<file path="config.mk">
export PLATFORM = ihp-sg13g2
export DESIGN_NAME = fc_chunk_adder_flat
export DESIGN_NICKNAME = d
export VERILOG_FILES = /design/src/rtl/fc_chunk_adder_if.sv /design/src/rtl/fc_chunk_adder.sv /design/src/flat_wrapper.sv
export SDC_FILE = /design/constraint.sdc
export NUM_CORES = 1
export LEC_CHECK = 0
export BUFFER_PORTS_ARGS = -buffer_cell sg13g2_buf_2
export CAP_MARGIN = 20
export CORE_MARGIN = 25
export CORE_UTILIZATION = 40
export CTS_CLUSTER_SIZE = 7
export DETAILED_ROUTE_END_ITERATION = 16
export PLACE_DENSITY = 0.73
export SYNTH_ARGS = -nofsm -noshare
export SYNTH_HDL_FRONTEND = slang
export SYNTH_SLANG_ARGS = --single-unit
</file>
<file path="constraint.sdc">
create_clock -name clk -period 1.15 [get_ports clk]
set_input_delay 0.0575 -clock clk [delete_from_list [all_inputs] [get_ports clk]]
set_output_delay 0.0575 -clock clk [all_outputs]
set_load 0.01 [all_outputs]
</file>
<file path="src/rtl/fc_chunk_adder_if.sv">
// Chunk-stream input and sum output handshake bundle for fc_chunk_adder.
// slave = adder side, master = producer/consumer side.
interface fc_chunk_adder_if #(
   parameter int w_chunk  = 4,
   parameter int n_chunks = 2
);
   localparam int W = w_chunk * n_chunks;

   logic               up_vld;
   logic               up_rdy;
   logic [w_chunk-1:0] up_data;
   logic               down_vld;
   logic               down_rdy;
   logic [W:0]         down_data;

   modport slave (
      input  up_vld, up_data, down_rdy,
      output up_rdy, down_vld, down_data
   );

   modport master (
      output up_vld, up_data, down_rdy,
      input  up_rdy, down_vld, down_data
   );
endinterface

</file>
<file path="src/rtl/fc_chunk_adder.sv">
// Collects operand A then B as LSB-first chunks and presents the registered sum on a valid/ready port.
// Build option FC_CHUNK_ADDER_SATURATE_EN clamps the sum to w bits instead of exposing the carry.
module fc_chunk_adder #(
   parameter int w_chunk  = 4,
   parameter int n_chunks = 2
) (
   input  logic              clk,
   input  logic              rst_n,
   fc_chunk_adder_if.slave   bus
);
   localparam int W  = w_chunk * n_chunks;
   localparam int CW = (n_chunks > 1) ? $clog2(n_chunks) : 1;
   localparam logic [CW-1:0] LAST = CW'(n_chunks - 1);

   typedef enum logic [1:0] {
      COLLECT_A = 2'd0,
      COLLECT_B = 2'd1,
      OUTPUT    = 2'd2
   } state_t;

   state_t        state_q;
   logic [CW-1:0] cnt_q;
   logic [W-1:0]  a_q;
   logic          up_rdy_q;
   logic          down_vld_q;
   logic [W:0]    down_data_q;
   logic [W-1:0]  b_full_d;
   logic [W:0]    result_d;
   logic          xfer;
   logic          last_chunk;

   // up_rdy comes straight from a register, so down_rdy never reaches it combinationally.
   assign xfer       = bus.up_vld & up_rdy_q;
   assign last_chunk = (cnt_q == LAST);

   generate
      if (n_chunks > 1) begin : g_b_lo
         logic [W-w_chunk-1:0] b_lo_q;
         always_ff @(posedge clk or negedge rst_n) begin
            if (!rst_n) begin
               b_lo_q <= '0;
            end else if (xfer && state_q == COLLECT_B && !last_chunk) begin
               b_lo_q[cnt_q*w_chunk +: w_chunk] <= bus.up_data;
            end
         end
         assign b_full_d = {bus.up_data, b_lo_q};
      end else begin : g_b_single
         assign b_full_d = bus.up_data;
      end
   endgenerate

   always_comb begin
      result_d = {1'b0, a_q} + {1'b0, b_full_d};
`ifdef FC_CHUNK_ADDER_SATURATE_EN
      if (result_d[W]) result_d = {1'b0, {W{1'b1}}};
`endif
   end

   always_ff @(posedge clk or negedge rst_n) begin
      if (!rst_n) begin
         state_q     <= COLLECT_A;
         cnt_q       <= '0;
         a_q         <= '0;
         up_rdy_q    <= 1'b1;
         down_vld_q  <= 1'b0;
         down_data_q <= '0;
      end else begin
         case (state_q)
            COLLECT_A: begin
               if (xfer) begin
                  a_q[cnt_q*w_chunk +: w_chunk] <= bus.up_data;
                  if (last_chunk) begin
                     cnt_q   <= '0;
                     state_q <= COLLECT_B;
                  end else begin
                     cnt_q <= cnt_q + 1'b1;
                  end
               end
            end
            COLLECT_B: begin
               if (xfer) begin
                  if (last_chunk) begin
                     cnt_q       <= '0;
                     down_data_q <= result_d;
                     down_vld_q  <= 1'b1;
                     up_rdy_q    <= 1'b0;
                     state_q     <= OUTPUT;
                  end else begin
                     cnt_q <= cnt_q + 1'b1;
                  end
               end
            end
            OUTPUT: begin
               // down_data_q deliberately keeps the last sum after the handshake.
               if (bus.down_rdy) begin
                  down_vld_q <= 1'b0;
                  cnt_q      <= '0;
                  up_rdy_q   <= 1'b1;
                  state_q    <= COLLECT_A;
               end
            end
            default: begin
               state_q    <= COLLECT_A;
               cnt_q      <= '0;
               down_vld_q <= 1'b0;
               up_rdy_q   <= 1'b1;
            end
         endcase
      end
   end

   assign bus.up_rdy    = up_rdy_q;
   assign bus.down_vld  = down_vld_q;
   assign bus.down_data = down_data_q;

endmodule

</file>
<file path="src/flat_wrapper.sv">
// flat-port wrapper written by rule: the top's interface ports become plain ports
module fc_chunk_adder_flat 
#(
   parameter int w_chunk  = 4,
   parameter int n_chunks = 2
)
  (clk, rst_n, bus_up_vld, bus_up_data, bus_down_rdy, bus_up_rdy, bus_down_vld, bus_down_data);
  fc_chunk_adder_if #(.w_chunk(w_chunk), .n_chunks(n_chunks)) bus_i ();
  input  logic clk;
  input  logic rst_n;
  input wire logic [$bits(bus_i.up_vld)-1:0] bus_up_vld;
  input wire logic [$bits(bus_i.up_data)-1:0] bus_up_data;
  input wire logic [$bits(bus_i.down_rdy)-1:0] bus_down_rdy;
  output wire logic [$bits(bus_i.up_rdy)-1:0] bus_up_rdy;
  output wire logic [$bits(bus_i.down_vld)-1:0] bus_down_vld;
  output wire logic [$bits(bus_i.down_data)-1:0] bus_down_data;
  assign bus_i.up_vld = bus_up_vld;
  assign bus_i.up_data = bus_up_data;
  assign bus_i.down_rdy = bus_down_rdy;
  assign bus_up_rdy = bus_i.up_rdy;
  assign bus_down_vld = bus_i.down_vld;
  assign bus_down_data = bus_i.down_data;
  fc_chunk_adder #(.w_chunk(w_chunk), .n_chunks(n_chunks)) u_core (.clk(clk), .rst_n(rst_n), .bus(bus_i));
endmodule
</file>
<file path="ihp-sg13g2_excerpts/config.mk">
# Excerpt of ihp-sg13g2/config.mk
# The design's config.mk overrides what is set with ?=.
export DONT_USE_CELLS += \
sg13g2_lgcp_1 \
sg13g2_sighold \
sg13g2_slgcp_1 \
sg13g2_dfrbp_2
export IO_PLACER_V ?= Metal2
export IO_PLACER_H ?= Metal3
export CORE_MARGIN ?= 17.5
export PLACE_DENSITY ?= 0.65
export MIN_ROUTING_LAYER    ?= Metal2
export MAX_ROUTING_LAYER    ?= Metal5
</file>
<file path="ihp-sg13g2_excerpts/tech.lef">
# Excerpt of ihp-sg13g2/lef/sg13g2_tech.lef
LAYER Metal2
  TYPE ROUTING ;
  DIRECTION VERTICAL ;
  PITCH 0.48 ;
  WIDTH 0.20 ;
END Metal2
LAYER Metal3
  TYPE ROUTING ;
  DIRECTION HORIZONTAL ;
  PITCH 0.42 ;
  WIDTH 0.20 ;
END Metal3
LAYER Metal4
  TYPE ROUTING ;
  DIRECTION VERTICAL ;
  PITCH 0.48 ;
  WIDTH 0.20 ;
END Metal4
LAYER Metal5
  TYPE ROUTING ;
  DIRECTION HORIZONTAL ;
  PITCH 0.42 ;
  WIDTH 0.20 ;
END Metal5
# Excerpt of ihp-sg13g2/lef/sg13g2_stdcell.lef
SITE CoreSite
  CLASS CORE ;
  SIZE 0.48 BY 3.78 ;
END CoreSite
</file>
<file path="ihp-sg13g2_excerpts/setRC.tcl">
# Excerpt of ihp-sg13g2/setRC.tcl
# kohm/um and pF/um, for estimates until the routed wires are extracted.
set_layer_rc -layer Metal2 -resistance 2.53519E-03 -capacitance 1.69121E-04
set_layer_rc -layer Metal3 -resistance 1.54329E-03 -capacitance 1.82832E-04
set_layer_rc -layer Metal4 -resistance 6.31424E-04 -capacitance 1.66454E-04
set_layer_rc -layer Metal5 -resistance 6.84051E-04 -capacitance 8.57431E-05
set_wire_rc -signal -resistance 2.07259E-03 -capacitance 1.73072E-04
set_wire_rc -clock -resistance 2.48603E-03 -capacitance 1.44812E-04
</file>
<file path="ihp-sg13g2_excerpts/cells.lib">
/* Parts of the Liberty data used for synthesis and timing (excerpt, values as in the source).
   Cells: for some kinds of gate, the type with the most total area after synthesis of run 1. Some
   cells of the worst setup path after layout of run 1 are included. Delay tables are given for some
   arcs of that path, cut to the rows and columns near its slews and loads. Where several tables fit
   an arc's edges, the slowest sets its delay; tables that set no delay on this path are left out.
   Everything else is left out. */
/* ihp-sg13g2/lib/sg13g2_stdcell_typ_1p20V_25C.lib */
library (sg13g2_stdcell_typ_1p20V_25C) {
  delay_model : table_lookup;
  capacitive_load_unit (1,pf);
  leakage_power_unit : "1pW";
  time_unit : "1ns";
  voltage_unit : "1V";
  nom_temperature : 25;
  nom_voltage : 1.2;
  operating_conditions (sg13g2_stdcell_typ_1p20V_25C) {
    process : 1;
    temperature : 25;
    voltage : 1.2;
  }
  lu_table_template (TIMING_DELAY_7x7ds1) {
    variable_1 : input_net_transition;
    variable_2 : total_output_net_capacitance;
  }
  cell (sg13g2_a22oi_1) {
    area : 10.8486;
    pin (Y) {
      direction : "output";
      function : "!((A1*A2)+(B1*B2))";
      timing () {
        related_pin : "B2";
        timing_sense : negative_unate;
        timing_type : combinational;
        when : "(A1 * !A2)";
        cell_fall (TIMING_DELAY_7x7ds1) {
          index_1 ("0.0186, 0.0966");
          index_2 ("0.001, 0.0234");
          values ( \
            "0.0346027, 0.128508", \
            "0.0598503, 0.170419" \
          );
        }
      }
    }
    pin (A1) {
      direction : "input";
      capacitance : 0.00310361;
    }
    pin (A2) {
      direction : "input";
      capacitance : 0.00309569;
    }
    pin (B1) {
      direction : "input";
      capacitance : 0.00303787;
    }
    pin (B2) {
      direction : "input";
      capacitance : 0.00301539;
    }
  }
  cell (sg13g2_and3_1) {
    area : 12.7008;
    pin (X) {
      direction : "output";
      function : "(A*B*C)";
      timing () {
        related_pin : "C";
        timing_sense : positive_unate;
        timing_type : combinational;
        cell_rise (TIMING_DELAY_7x7ds1) {
          index_1 ("0.0186, 0.0966, 0.174");
          index_2 ("0.001, 0.0234, 0.039");
          values ( \
            "0.102966, 0.178324, 0.22243", \
            "0.132, 0.208011, 0.252019", \
            "0.152779, 0.230248, 0.274508" \
          );
        }
      }
    }
    pin (A) {
      direction : "input";
      capacitance : 0.00253572;
    }
    pin (B) {
      direction : "input";
      capacitance : 0.00251441;
    }
    pin (C) {
      direction : "input";
      capacitance : 0.00252248;
    }
  }
  cell (sg13g2_buf_2) {
    area : 9.072;
    pin (X) {
      direction : "output";
      function : "A";
      timing () {
        related_pin : "A";
        timing_sense : positive_unate;
        timing_type : combinational;
        cell_rise (TIMING_DELAY_7x7ds1) {
          index_1 ("0.0186, 0.0966, 0.174");
          index_2 ("0.001, 0.0468");
          values ( \
            "0.0560683, 0.126202", \
            "0.0935084, 0.164723", \
            "0.117733, 0.190429" \
          );
        }
      }
    }
    pin (A) {
      direction : "input";
      capacitance : 0.00261926;
    }
  }
  cell (sg13g2_dfrbpq_1) {
    area : 48.9888;
    cell_leakage_power : 510.516;
    pin (Q) {
      direction : "output";
      function : "IQ";
    }
    pin (CLK) {
      direction : "input";
      capacitance : 0.00276968;
    }
    pin (D) {
      direction : "input";
      capacitance : 0.00141962;
    }
    pin (RESET_B) {
      direction : "input";
      capacitance : 0.00508666;
    }
    ff (IQ,IQN) {
      clear : "RESET_B'";
      clocked_on : "CLK";
      next_state : "D";
    }
  }
  cell (sg13g2_nand2_1) {
    area : 7.2576;
    cell_leakage_power : 81.2456;
    pin (Y) {
      direction : "output";
      function : "!(A*B)";
    }
    pin (A) {
      direction : "input";
      capacitance : 0.00288593;
    }
    pin (B) {
      direction : "input";
      capacitance : 0.00297812;
    }
  }
  cell (sg13g2_nand3_1) {
    area : 9.072;
    pin (Y) {
      direction : "output";
      function : "!(A*B*C)";
      timing () {
        related_pin : "C";
        timing_sense : negative_unate;
        timing_type : combinational;
        cell_fall (TIMING_DELAY_7x7ds1) {
          index_1 ("0.0186, 0.0966, 0.174");
          index_2 ("0.001, 0.0234");
          values ( \
            "0.0571511, 0.192513", \
            "0.0828929, 0.223763", \
            "0.099889, 0.250183" \
          );
        }
      }
    }
    pin (A) {
      direction : "input";
      capacitance : 0.00287977;
    }
    pin (B) {
      direction : "input";
      capacitance : 0.00300949;
    }
    pin (C) {
      direction : "input";
      capacitance : 0.00297917;
    }
  }
  cell (sg13g2_o21ai_1) {
    area : 9.072;
    cell_leakage_power : 126.64;
    pin (Y) {
      direction : "output";
      function : "!((A1+A2)*B1)";
    }
    pin (A1) {
      direction : "input";
      capacitance : 0.00337155;
    }
    pin (A2) {
      direction : "input";
      capacitance : 0.0033406;
    }
    pin (B1) {
      direction : "input";
      capacitance : 0.00320963;
    }
  }
  cell (sg13g2_or2_1) {
    area : 9.072;
    pin (X) {
      direction : "output";
      function : "(A+B)";
      timing () {
        related_pin : "A";
        timing_sense : positive_unate;
        timing_type : combinational;
        cell_fall (TIMING_DELAY_7x7ds1) {
          index_1 ("0.0186, 0.0966");
          index_2 ("0.001, 0.0234");
          values ( \
            "0.0927283, 0.157376", \
            "0.122088, 0.187558" \
          );
        }
      }
    }
    pin (A) {
      direction : "input";
      capacitance : 0.00246875;
    }
    pin (B) {
      direction : "input";
      capacitance : 0.00229712;
    }
  }
  cell (sg13g2_xnor2_1) {
    area : 14.5152;
    cell_leakage_power : 194.767;
    pin (Y) {
      direction : "output";
      function : "!(A^B)";
    }
    pin (A) {
      direction : "input";
      capacitance : 0.00562179;
    }
    pin (B) {
      direction : "input";
      capacitance : 0.00508831;
    }
  }
}
</file>
Cells and area after synthesis of run 1, for the excerpt's cell types --
Instances and area:
- dfrbpq_1 | count 26, total area 1273.7 um^2
- o21ai_1 | count 21, total area 190.5 um^2
- xnor2_1 | count 11, total area 159.7 um^2
- nand2_1 | count 21, total area 152.4 um^2
- nand3_1 | count 3, total area 27.2 um^2
- or2_1 | count 3, total area 27.2 um^2
- a22oi_1 | count 2, total area 21.7 um^2
- buf_2 | count 2, total area 18.1 um^2
- and3_1 | count 1, total area 12.7 um^2
- other types (17) | count 55, total area 609.6 um^2
- total | count 145, total area 2492.9 um^2

Worst setup path after layout of run 1, arc by arc --
Extracted parasitics: loads include the wires, and delays are computed at the effective capacitance, not at the whole load.
Launch: kind register to register, launch clock arrival 0.1997 ns
Arc by arc:
- dfrbpq_2 | timing arc CLK -> Q, edges rise -> rise, wire delay to the input 0.0000 ns, slew at the input 0.0492 ns, fanout 4, load 0.0210 pF, arc delay 0.2133 ns
- a22oi_1 | timing arc B2 -> Y, edges rise -> fall, wire delay to the input 0.0003 ns, slew at the input 0.0546 ns, fanout 2, load 0.0057 pF, arc delay 0.0677 ns
- or2_1 | timing arc A -> X, edges fall -> fall, wire delay to the input 0.0000 ns, slew at the input 0.0622 ns, fanout 2, load 0.0064 pF, arc delay 0.1248 ns
- a221oi_1 | timing arc A1 -> Y, edges fall -> rise, wire delay to the input 0.0000 ns, slew at the input 0.0367 ns, fanout 1, load 0.0049 pF, arc delay 0.1484 ns
- buf_2 | timing arc A -> X, edges rise -> rise, wire delay to the input 0.0000 ns, slew at the input 0.1286 ns, fanout 3, load 0.0204 pF, arc delay 0.1338 ns
- buf_8 | timing arc A -> X, edges rise -> rise, wire delay to the input 0.0004 ns, slew at the input 0.0546 ns, fanout 4, load 0.0196 pF, arc delay 0.0806 ns
- nand3_1 | timing arc C -> Y, edges rise -> fall, wire delay to the input 0.0002 ns, slew at the input 0.0246 ns, fanout 1, load 0.0048 pF, arc delay 0.0820 ns
- nand4_1 | timing arc D -> Y, edges fall -> rise, wire delay to the input 0.0000 ns, slew at the input 0.0764 ns, fanout 1, load 0.0033 pF, arc delay 0.0666 ns
- and3_1 | timing arc C -> X, edges rise -> rise, wire delay to the input 0.0000 ns, slew at the input 0.0484 ns, fanout 1, load 0.0028 pF, arc delay 0.1203 ns
At the end point: arrival time 1.2383 ns, data required time 1.2386 ns, setup slack 0.0003 ns

==> results.cfg, run 1 <==
[run_status]
status = completed

[placement]
hpwlAfterDp_mm = 3.39
place_inst = 176
gp_congestion = 0.466
numPortBuffers = 18

[worst_setup_path]
critPathBufInv = 2
cpPeakStageDelay_ns = 0.21
cp_data_required_time_ns = 1.24
rr_worst_depth = 8
critPathCaptureType = flop
path_cells = a22oi_1 > or2_1 > a221oi_1 > buf_2 > buf_8 > nand3_1 > nand4_1 > and3_1
cp_top_family = simple AND/OR/NAND/NOR gates
crit_fanout = 4
critPathLaunchType = flop
cp.depth = 8
crit_type = reg -> reg
slowest_stage = dfrbpq_2
worstPathArrival_ns = 1.24

[clocking]
htree_levels = 2
cts_root_buffer = buf_4
cts_num_sinks = 26
cts_hold_buffers = 0
clock_latency_ns = 0.20
cts.path.max_buffers = 2
cts_made_buffers = 5
path_clk_slew_ns = 0.05
cts_tree = built

[grt]
grt_start_max_net_pins = 9
grt_overflow = 0
grt_pass1_wl_mm = 6.90
track_usage = 0.0379
first_global_vias = 1127
antenna_found_initial = 0

[power]
seq_power_share = 0.552
p_clk_frac = 0.099
p_int_mw = 2.64
total_power_mw = 3.69
leakagePower_nw = 195
netSwitchingFraction = 0.283
ir_drop_v = 0.0131
p_sw_mw = 1.04
comb_power_share = 0.349
power_density_nw_per_um2 = 1250

[detailed_routing]
avgRoutedWirePerCell_um = 22.6
firstDrtPassIters = 4
num_vias = 1153
wl_metal4_um = 92
dr_wl_metal3_mm = 1.97
highest_layer = Metal4
dr.first_iter.drc_count = 71
drt_wl_total_mm = 4.37
avgViaCountPerCell = 5.97
wl_metal2_mm = 2.31
postRouteAntennaNets = 0
drcViolationCount = 0

[synthesis]
syn_avg_cell_area_um2 = 17.2
synth_area_um2 = 2490
synthCells = 145
synthTopCellsByArea = dfrbpq_1, o21ai_1, xnor2_1
synth_flop_cell = dfrbpq_1
netlist_top_cells_count = dfrbpq_1, nand2_1, o21ai_1, xnor2_1, nor2_1
ys.warnings.count = 1
yosysTopAreaCellShare = 0.511
ys_seq_area_frac = 0.511
yosys.area.top_type = dfrbpq_1
synth-seq-cells = 26
syn_nets = 153
yosysMostFrequentCell = dfrbpq_1
synth_cell_types = 26

[cells_and_area]
nFillCells = 367
nets = 201
fin_util = 0.498
drive_gt1_frac = 0.202
area_growth_pct = 18.1
instances_no_fill = 193
diodes = 0

[run]
maxCapViolations = 0

[floorplanning]
ioPinCount = 19
tap-cell-count = 0
core-area_um2 = 5910
die_w_um = 129
rows = 20
start_util = 0.421
die_y_um = 129
die-area_um2 = 16600

[timing]
rsz0062_at_grt = yes
final-max-slew-violation-count = 0
timing.hold.ws_ns = 0.0692
drv_fanout = 0
setup_violations = 0
finalCritPeriodShare = 1.00
fin_crit_ns = 1.15
clock.fmax_mhz = 870
final_hold_viol_count = 0
clock_skew_ns = 0.00634
max-slew-margin-rel = 0.856
worst_pin_slew_ns = 0.361

[hold_path]
hp-class = in -> async
[cells by family after synthesis]
family / Yosys count / share of synthesized area
XOR/XNOR: 15 / 0.0873
flip-flops: 26 / 0.511
buffers and inverters: 12 / 0.0371
AO/OA/AOI/OAI: 33 / 0.130
AND/OR/NAND/NOR: 50 / 0.168
multiplexers: 9 / 0.0662
[stage by stage]
step | worst slack, ns | area, um2 | setup TNS, ns
6_report | 0.000343 | 2940 | 0
5_1_grt | -0.0572 | 2940 | -0.171
4_1_cts | 0.00170 | 2860 | 0
3_5_place_dp | -0.0239 | 2750 | -0.0422
3_3_place_gp | 0.0705 | 2750 | 0
2_1_floorplan | 0.0833 | 2490 | 0
[sequential cells by signal, indices dropped and copies added, names as in the netlist]
name	count
u_core.bus.up_rdy	1
u_core.state_q	2
u_core.cnt_q	1
u_core.bus.down_vld	1
u_core.a_q	8
u_core.g_b_lo.b_lo_q	4
u_core.bus.down_data	9
[path summary, 6_finish.rpt]
check                                               startpoint                                  end  slack [ns]
setup / recovery           u_core.g_b_lo.b_lo_q[1]$_DFFE_PN0P_  u_core.bus.down_data[8]$_DFFE_PN0P_      0.0003
hold / removal                                           rst_n        u_core.state_q[1]$_DFFE_PN0P_        0.07
setup reg to reg           u_core.g_b_lo.b_lo_q[1]$_DFFE_PN0P_  u_core.bus.down_data[8]$_DFFE_PN0P_      0.0003
hold reg to reg            u_core.bus.down_data[3]$_DFFE_PN0P_  u_core.bus.down_data[3]$_DFFE_PN0P_        0.29
max in group asynchronous                                rst_n  u_core.bus.down_data[0]$_DFFE_PN0P_        0.72
min in group clk                                bus_up_data[2]            u_core.a_q[2]$_DFFE_PN0P_        0.07
[repair_timing]
action / in CTS / in global routing
pin swaps: 4 / 10
setup buffers: 2 / 8
endpoints found under the setup margin: 2 / 8
resized for setup: 3 / 5
hold endpoints to repair: 0 / 0
[power groups by stage]
stage | Sequential [mW] | Clock, mW | Combinational, mW
3_5_place_dp | 2.03 | 0 | 1.18
2_1_floorplan | 2.03 | 0 | 0.789
4_1_cts | 2.03 | 0.375 | 1.20
3_3_place_gp | 2.01 | 0 | 1.14
5_1_grt | 2.08 | 0.417 | 1.44
6_report | 2.03 | 0.363 | 1.29
[layout by cell type, fill, tap and decap left out]
cell type / count
or2_1: 3
a21oi_1: 5
mux2_1: 8
nor3_1: 4
a21o_1: 3
xnor2_1: 11
nand4_1: 3
buf_8: 2
a22oi_1: 2
dfrbpq_2: 6
inv_1: 9
nand2_2: 1
nand2b_1: 1
and2_1: 2
nor2_1: 10
o21ai_1: 21
a221oi_1: 1
buf_2: 21
dfrbpq_1: 20
nand3_1: 3
xor2_1: 4
mux2_2: 1
nor2b_2: 1
nor4_2: 1
a21oi_2: 1
nand2_1: 20
buf_1: 23
buf_4: 5
and3_1: 1
[final cells by class]
class,count,area [um2],area share
sequential,26,1280,0.436
multi-input combinational,107,1130,0.385
timing repair buffer,46,405,0.137
clock buffer,5,72.6,0.0246
inverter,7,38.1,0.0129
clock inverter,2,10.9,0.00370
[layer usage]
metal	GRT usage	vias up
Metal5	0	-
Metal4	0	0
Metal3	0.0606	23
Metal2	0.0950	518
Metal1	-	612
No activity file was read; power rests on OpenSTA's default activity.
==> inputs of run 2 (changes only) <==
--- a/config.mk
+++ b/config.mk
@@ -11,6 +11,7 @@
 export CORE_UTILIZATION = 40
 export CTS_CLUSTER_SIZE = 7
 export DETAILED_ROUTE_END_ITERATION = 16
+export MAX_ROUTING_LAYER = Metal4
 export PLACE_DENSITY = 0.73
 export SYNTH_ARGS = -nofsm -noshare
 export SYNTH_HDL_FRONTEND = slang
==> run 2 against run 1 <==
- first-iteration DRC count fell by 34%
- setup slack better by 0.0033 ns
- clock power about the same
- largest cell class unchanged
- non-clock buffer count is the same
- highest routed layer unchanged
- combinational power is essentially flat
- sequential cell count did not move
- total power barely moved
==> results.cfg, run 2 (synthesis gave the netlist of run 1 again) <==
[clocking]
htree_levels = 2
cts_root_buffer = buf_4
path_clk_slew_ns = 0.05
clock_latency_ns = 0.20
cts_made_buffers = 5
cts_tree = built
cts.path.max_buffers = 2
cts_num_sinks = 26

[hold_path]
hold_path_end = u_core.a_q[2]$_DFFE_PN0P_
hp-class = in -> reg
worstHoldStart = bus_up_data[2]
min_delay_path_depth = 3

[worst_setup_path]
cp_top_family = simple AND/OR/NAND/NOR gates
cp_data_required_time_ns = 1.24
regToRegEndpoint = u_core.bus.down_data[8]$_DFFE_PN0P_
slowest_stage = dfrbpq_2
path_cells = a22oi_1 > or2_1 > a221oi_1 > buf_2 > buf_8 > nand3_1 > nand4_1 > and3_1
critPathCaptureType = flop
cp.depth = 8
cpPeakStageDelay_ns = 0.21
reg2reg_slack_ns = 0.004
crit-reg2reg-launch = u_core.g_b_lo.b_lo_q[1]$_DFFE_PN0P_
critPathLaunchType = flop
worstPathArrival_ns = 1.23
crit_type = reg -> reg
rr_worst_depth = 8
critPathBufInv = 2
crit_fanout = 4

[detailed_routing]
drcViolationCount = 0
avgRoutedWirePerCell_um = 22.6
num_vias = 1112
avgViaCountPerCell = 5.76
dr.first_iter.drc_count = 47
drt_wl_total_mm = 4.36
postRouteAntennaNets = 0
firstDrtPassIters = 4

[grt]
antenna_found_initial = 0
first_global_vias = 1134
grt_pass1_wl_mm = 6.94
grt_overflow = 0
track_usage = 0.0528
grt_start_max_net_pins = 9

[cells_and_area]
instances_no_fill = 193
layout_commonest_cell = buf_1
nets = 201
drive_gt1_frac = 0.202
nFillCells = 367
area_growth_pct = 18.1
largest_register_ffs = 9
diodes = 0
fin_util = 0.498
most-common-layout-cells = buf_1, o21ai_1, buf_2, nand2_1, dfrbpq_1
multi_input_area_um2 = 1130
regArea_um2 = 1280
stdcell_area_um2 = 2940

[timing]
fin_crit_ns = 1.15
drv_fanout = 0
final-max-slew-violation-count = 0
clock_skew_ns = 0.00549
max-slew-margin-rel = 0.852
final_hold_viol_count = 0
rsz0062_at_grt = yes
finalCritPeriodShare = 0.997
timing.hold.ws_ns = 0.0638
clock.fmax_mhz = 872
setup_ws_ns = 0.00360
setup-tns-final_ns = 0
worst_pin_slew_ns = 0.371
setup_violations = 0

[floorplanning]
die-area_um2 = 16600
die_y_um = 129
start_util = 0.421
tap-cell-count = 0
rows = 20
die_w_um = 129
ioPinCount = 19
core-area_um2 = 5910

[power]
leakagePower_nw = 195
total_power_mw = 3.68
ir_drop_v = 0.0131
power_density_nw_per_um2 = 1250

[placement]
place_area_um2 = 2750
gp_congestion = 0.571
hpwlAfterDp_mm = 3.39
dp_slack_ns = -0.0239
numPortBuffers = 18
place_inst = 176

[run_status]
status = completed

[run]
maxCapViolations = 0
[run 2: worst max path at each step]
stage,from,to,slack (ns)
after floorplan,u_core.a_q[0]$_DFFE_PN0P_,u_core.bus.down_data[6]$_DFFE_PN0P_,0.08
after global placement,u_core.g_b_lo.b_lo_q[2]$_DFFE_PN0P_,u_core.bus.down_data[8]$_DFFE_PN0P_,0.07
after detailed placement,u_core.g_b_lo.b_lo_q[2]$_DFFE_PN0P_,u_core.bus.down_data[8]$_DFFE_PN0P_,-0.02
after CTS,u_core.a_q[3]$_DFFE_PN0P_,u_core.bus.down_data[6]$_DFFE_PN0P_,0.002
after global routing,u_core.a_q[2]$_DFFE_PN0P_,u_core.bus.down_data[6]$_DFFE_PN0P_,-0.05
final,u_core.g_b_lo.b_lo_q[1]$_DFFE_PN0P_,u_core.bus.down_data[8]$_DFFE_PN0P_,0.004
[run 2: final cells by class]
cell class	instances	share of cell area
sequential	26	0.436
clock inverter	2	0.00370
timing repair buffer	46	0.137
clock buffer	5	0.0246
inverter	7	0.0129
multi-input combinational	107	0.385
[run 2: routing by layer]
| layer | wire length [um] | share of wire | vias up | GRT usage |
|---|---|---|---|---|
| Metal2 | 2280 | 0.52 | 488 | 0.0958 |
| Metal5 | 0 | 0 | - | - |
| Metal1 | - | - | 610 | - |
| Metal3 | 1970 | 0.45 | 14 | 0.0604 |
| Metal4 | 110 | 0.025 | 0 | 0 |
[run 2: repair_timing]
action | in CTS | in global routing
setup buffers | 2 | 8
resized for setup | 3 | 5
pin swaps | 4 | 10
setup endpoints to repair | 2 | 8
hold buffers | 0 | 0
[run 2: report_power, final]
group | internal [mW] | switching, mW
Sequential | 1.80 | 0.229
Combinational | 0.672 | 0.617
Clock | 0.166 | 0.195
Total | 2.64 | 1.04
[run 2: worst reg2reg max path: stages (launching register included)]
cell and delay, ns:
dfrbpq_2 0.21, a22oi_1 0.07, or2_1 0.12, a221oi_1 0.15
buf_2 0.13, buf_8 0.08, nand3_1 0.08, nand4_1 0.07
and3_1 0.12
==> inputs of run 3 (changes only) <==
--- a/config.mk
+++ b/config.mk
@@ -5,14 +5,15 @@
 export SDC_FILE = /design/constraint.sdc
 export NUM_CORES = 1
 export LEC_CHECK = 0
+export ABC_AREA = 1
 export BUFFER_PORTS_ARGS = -buffer_cell sg13g2_buf_2
 export CAP_MARGIN = 20
 export CORE_MARGIN = 25
-export CORE_UTILIZATION = 40
+export CORE_UTILIZATION = 50
 export CTS_CLUSTER_SIZE = 7
 export DETAILED_ROUTE_END_ITERATION = 16
 export MAX_ROUTING_LAYER = Metal4
-export PLACE_DENSITY = 0.73
+export PLACE_DENSITY = 0.87
 export SYNTH_ARGS = -nofsm -noshare
 export SYNTH_HDL_FRONTEND = slang
 export SYNTH_SLANG_ARGS = --single-unit
==> run 3 against run 2 <==
- the flow now finishes with violations (negative setup slack)
- hold slack better by 0.012 ns
- register-to-register slack worse by 0.06 ns
- area after synthesis down 7.9%
- setup slack worse by 0.064 ns
- largest cell class unchanged
==> results.cfg, run 3 <==
[worst_setup_path]
crit_type = reg -> reg
cpPeakStageDelay_ns = 0.21
critPathBufInv = 0
cp_data_required_time_ns = 1.24
crit_top_cell = nand2_2
rr_worst_depth = 16
reg2reg_slack_ns = -0.06
crit_fanout = 2
worstPathArrival_ns = 1.30
critPathLaunchType = flop
path_cells = nand2_2 > o21ai_1 > nand2_1 > nand2_2 > nand2_2 > nand2_2 > nand2_2 > nand2_2 > nand2_2 > nand2_2 > nand2_2 > nand2_2 > nand2_2 > nand2_2 > nand2_2 > nand2_2
cp_top_family = simple AND/OR/NAND/NOR gates
regToRegEndpoint = u_core.bus.down_data[8]$_DFFE_PN0P_
crit-reg2reg-launch = u_core.a_q[0]$_DFFE_PN0P_
slowest_stage = dfrbpq_1
critPathCaptureType = flop

[clocking]
cts_tree = built
cts.path.max_buffers = 2
clock_latency_ns = 0.21
cts_root_buffer = buf_2
htree_levels = 2
cts_num_sinks = 26
cts_hold_buffers = 0
cts_made_buffers = 5
path_clk_slew_ns = 0.08

[floorplanning]
core-area_um2 = 4320
die_y_um = 118
start_util = 0.532
rows = 17
die_w_um = 118
tap-cell-count = 0
die-area_um2 = 13900
ioPinCount = 19

[power]
total_power_mw = 3.46
leakagePower_nw = 118
power_density_nw_per_um2 = 1300
ir_drop_v = 0.00850

[detailed_routing]
avgViaCountPerCell = 5.62
postRouteAntennaNets = 0
firstDrtPassIters = 4
drcViolationCount = 0
num_vias = 1029
avgRoutedWirePerCell_um = 21.6
drt_wl_total_mm = 3.96
dr.first_iter.drc_count = 51

[synthesis]
synth_cell_types = 15
yosys.area_share.simple = 0.215
synthTopCellsByArea = dfrbpq_1, nand2_1, o21ai_1
synth_flop_cell = dfrbpq_1
yosysTopAreaCellShare = 0.555
synth_compound_area_frac = 0.107
syn_avg_cell_area_um2 = 16.6
netlist_top_cells_count = nand2_1, dfrbpq_1, o21ai_1, nand2_2, inv_1
synthCells = 138
synth_xor_area_frac = 0.0821
ys_seq_area_frac = 0.555
synth-seq-cells = 26
yosysMostFrequentCell = nand2_1
yosys.area.top_type = dfrbpq_1
synth_mux_area_frac = 0
synth_area_um2 = 2300
syn_nets = 146
synth_comb_area_leader = simple AND/OR/NAND/NOR gates
ys.warnings.count = 1

[hold_path]
hp-class = in -> async

[grt]
grt_start_max_net_pins = 9
grt_util_metal3 = 0.0619
grt_pass1_wl_mm = 6.30
grt.busiest_layer = Metal2
use_metal4 = 0
track_usage = 0.0581
first_global_vias = 1041
use_metal2 = 0.111
antenna_found_initial = 0
grt_overflow = 0

[cells_and_area]
area_growth_pct = 15.6
most-common-layout-cells = nand2_1, buf_2, dfrbpq_1, buf_1, o21ai_1
nets = 191
fin_util = 0.615
largest_register_ffs = 9
drive_gt1_frac = 0.240
layout_commonest_cell = nand2_1
diodes = 0

[timing]
final_hold_viol_count = 0
max-slew-margin-rel = 0.877
timing.hold.ws_ns = 0.0758
setup-tns-final_ns = -0.124
setup_violations = 3
rsz0062_at_grt = yes
worst_pin_slew_ns = 0.307
finalCritPeriodShare = 1.05
setup_ws_ns = -0.0601
final-max-slew-violation-count = 0
fin_crit_ns = 1.21
drv_fanout = 0
clock.fmax_mhz = 826
clock_skew_ns = 0.0111

[placement]
hpwlAfterDp_mm = 3.02
gp_congestion = 0.612
dp_slack_ns = -0.0165
numPortBuffers = 18

[run]
maxCapViolations = 0

[run_status]
violations = negative setup slack
status = complete, but fails checks
==> run 3: per-stage QoR <==
step | std cells | instance area, um2
after floorplan | 138 | 2300
after global placement | 168 | 2530
after detailed placement | 168 | 2530
after CTS | 180 | 2630
after global routing | 183 | 2650
final | 183 | 2650
==> run 3: worst max path at each step <==
stage,from,to,slack (ns),depth (start not counted)
4_1_cts,u_core.g_b_lo.b_lo_q[0]$_DFFE_PN0P_,u_core.bus.down_data[8]$_DFFE_PN0P_,-0.008,16
6_report,u_core.a_q[0]$_DFFE_PN0P_,u_core.bus.down_data[8]$_DFFE_PN0P_,-0.06,16
3_5_place_dp,u_core.a_q[0]$_DFFE_PN0P_,u_core.bus.down_data[8]$_DFFE_PN0P_,-0.02,16
2_1_floorplan,u_core.a_q[0]$_DFFE_PN0P_,u_core.bus.down_data[8]$_DFFE_PN0P_,0.04,16
3_3_place_gp,u_core.a_q[0]$_DFFE_PN0P_,u_core.bus.down_data[8]$_DFFE_PN0P_,0.05,16
5_1_grt,u_core.a_q[0]$_DFFE_PN0P_,u_core.bus.down_data[8]$_DFFE_PN0P_,-0.12,16
==> run 3: kinds of logic (layout without fill, tap and decap cells) <==
group	after synthesis	after routing
xor+xnor	13	13
simple gates	58	58
compound gates	27	27
buf+inv	14	59
flops	26	26
==> run 3: repair_timing <==
item	in CTS	in global routing
gates resized for setup	2	2
pin swaps	3	3
setup buffers	5	4
setup endpoints to repair	2	4
==> run 3: per-layer routing <==
layer   vias to the layer above  share of wire  routed length [um]
Metal3                       21           0.39                1530
Metal4                        0          0.025                  99
Metal2                      462           0.59                2330
Metal5                        -              0                   0
Metal1                      546              -                   -
==> run 3: layout make-up <==
type | instances | area [um2]
clock inverters | 2 | 10.9
clock buffers | 5 | 45.4
inverters | 12 | 65.3
flip-flops and latches | 26 | 1280
fillers | 228 | 1660
repair buffers | 40 | 323
multi-input cells | 98 | 931
==> run 3: worst reg2reg max path, stage delays in order, from the launching register on <==
cell      delay [ns]
dfrbpq_1        0.21
nand2_2         0.05
o21ai_1         0.12
nand2_1         0.08
nand2_2         0.04
nand2_2         0.05
nand2_2         0.05
nand2_2         0.06
nand2_2         0.05
nand2_2         0.05
nand2_2         0.05
nand2_2         0.06
nand2_2         0.04
nand2_2         0.05
nand2_2         0.04
nand2_2         0.04
nand2_2         0.03
==> run 3: power by group <==
part / internal [mW] / switching (mW)
Clock: 0.0926 / 0.178
Combinational: 0.532 / 0.665
Sequential: 1.81 / 0.183
Total: 2.43 / 1.03
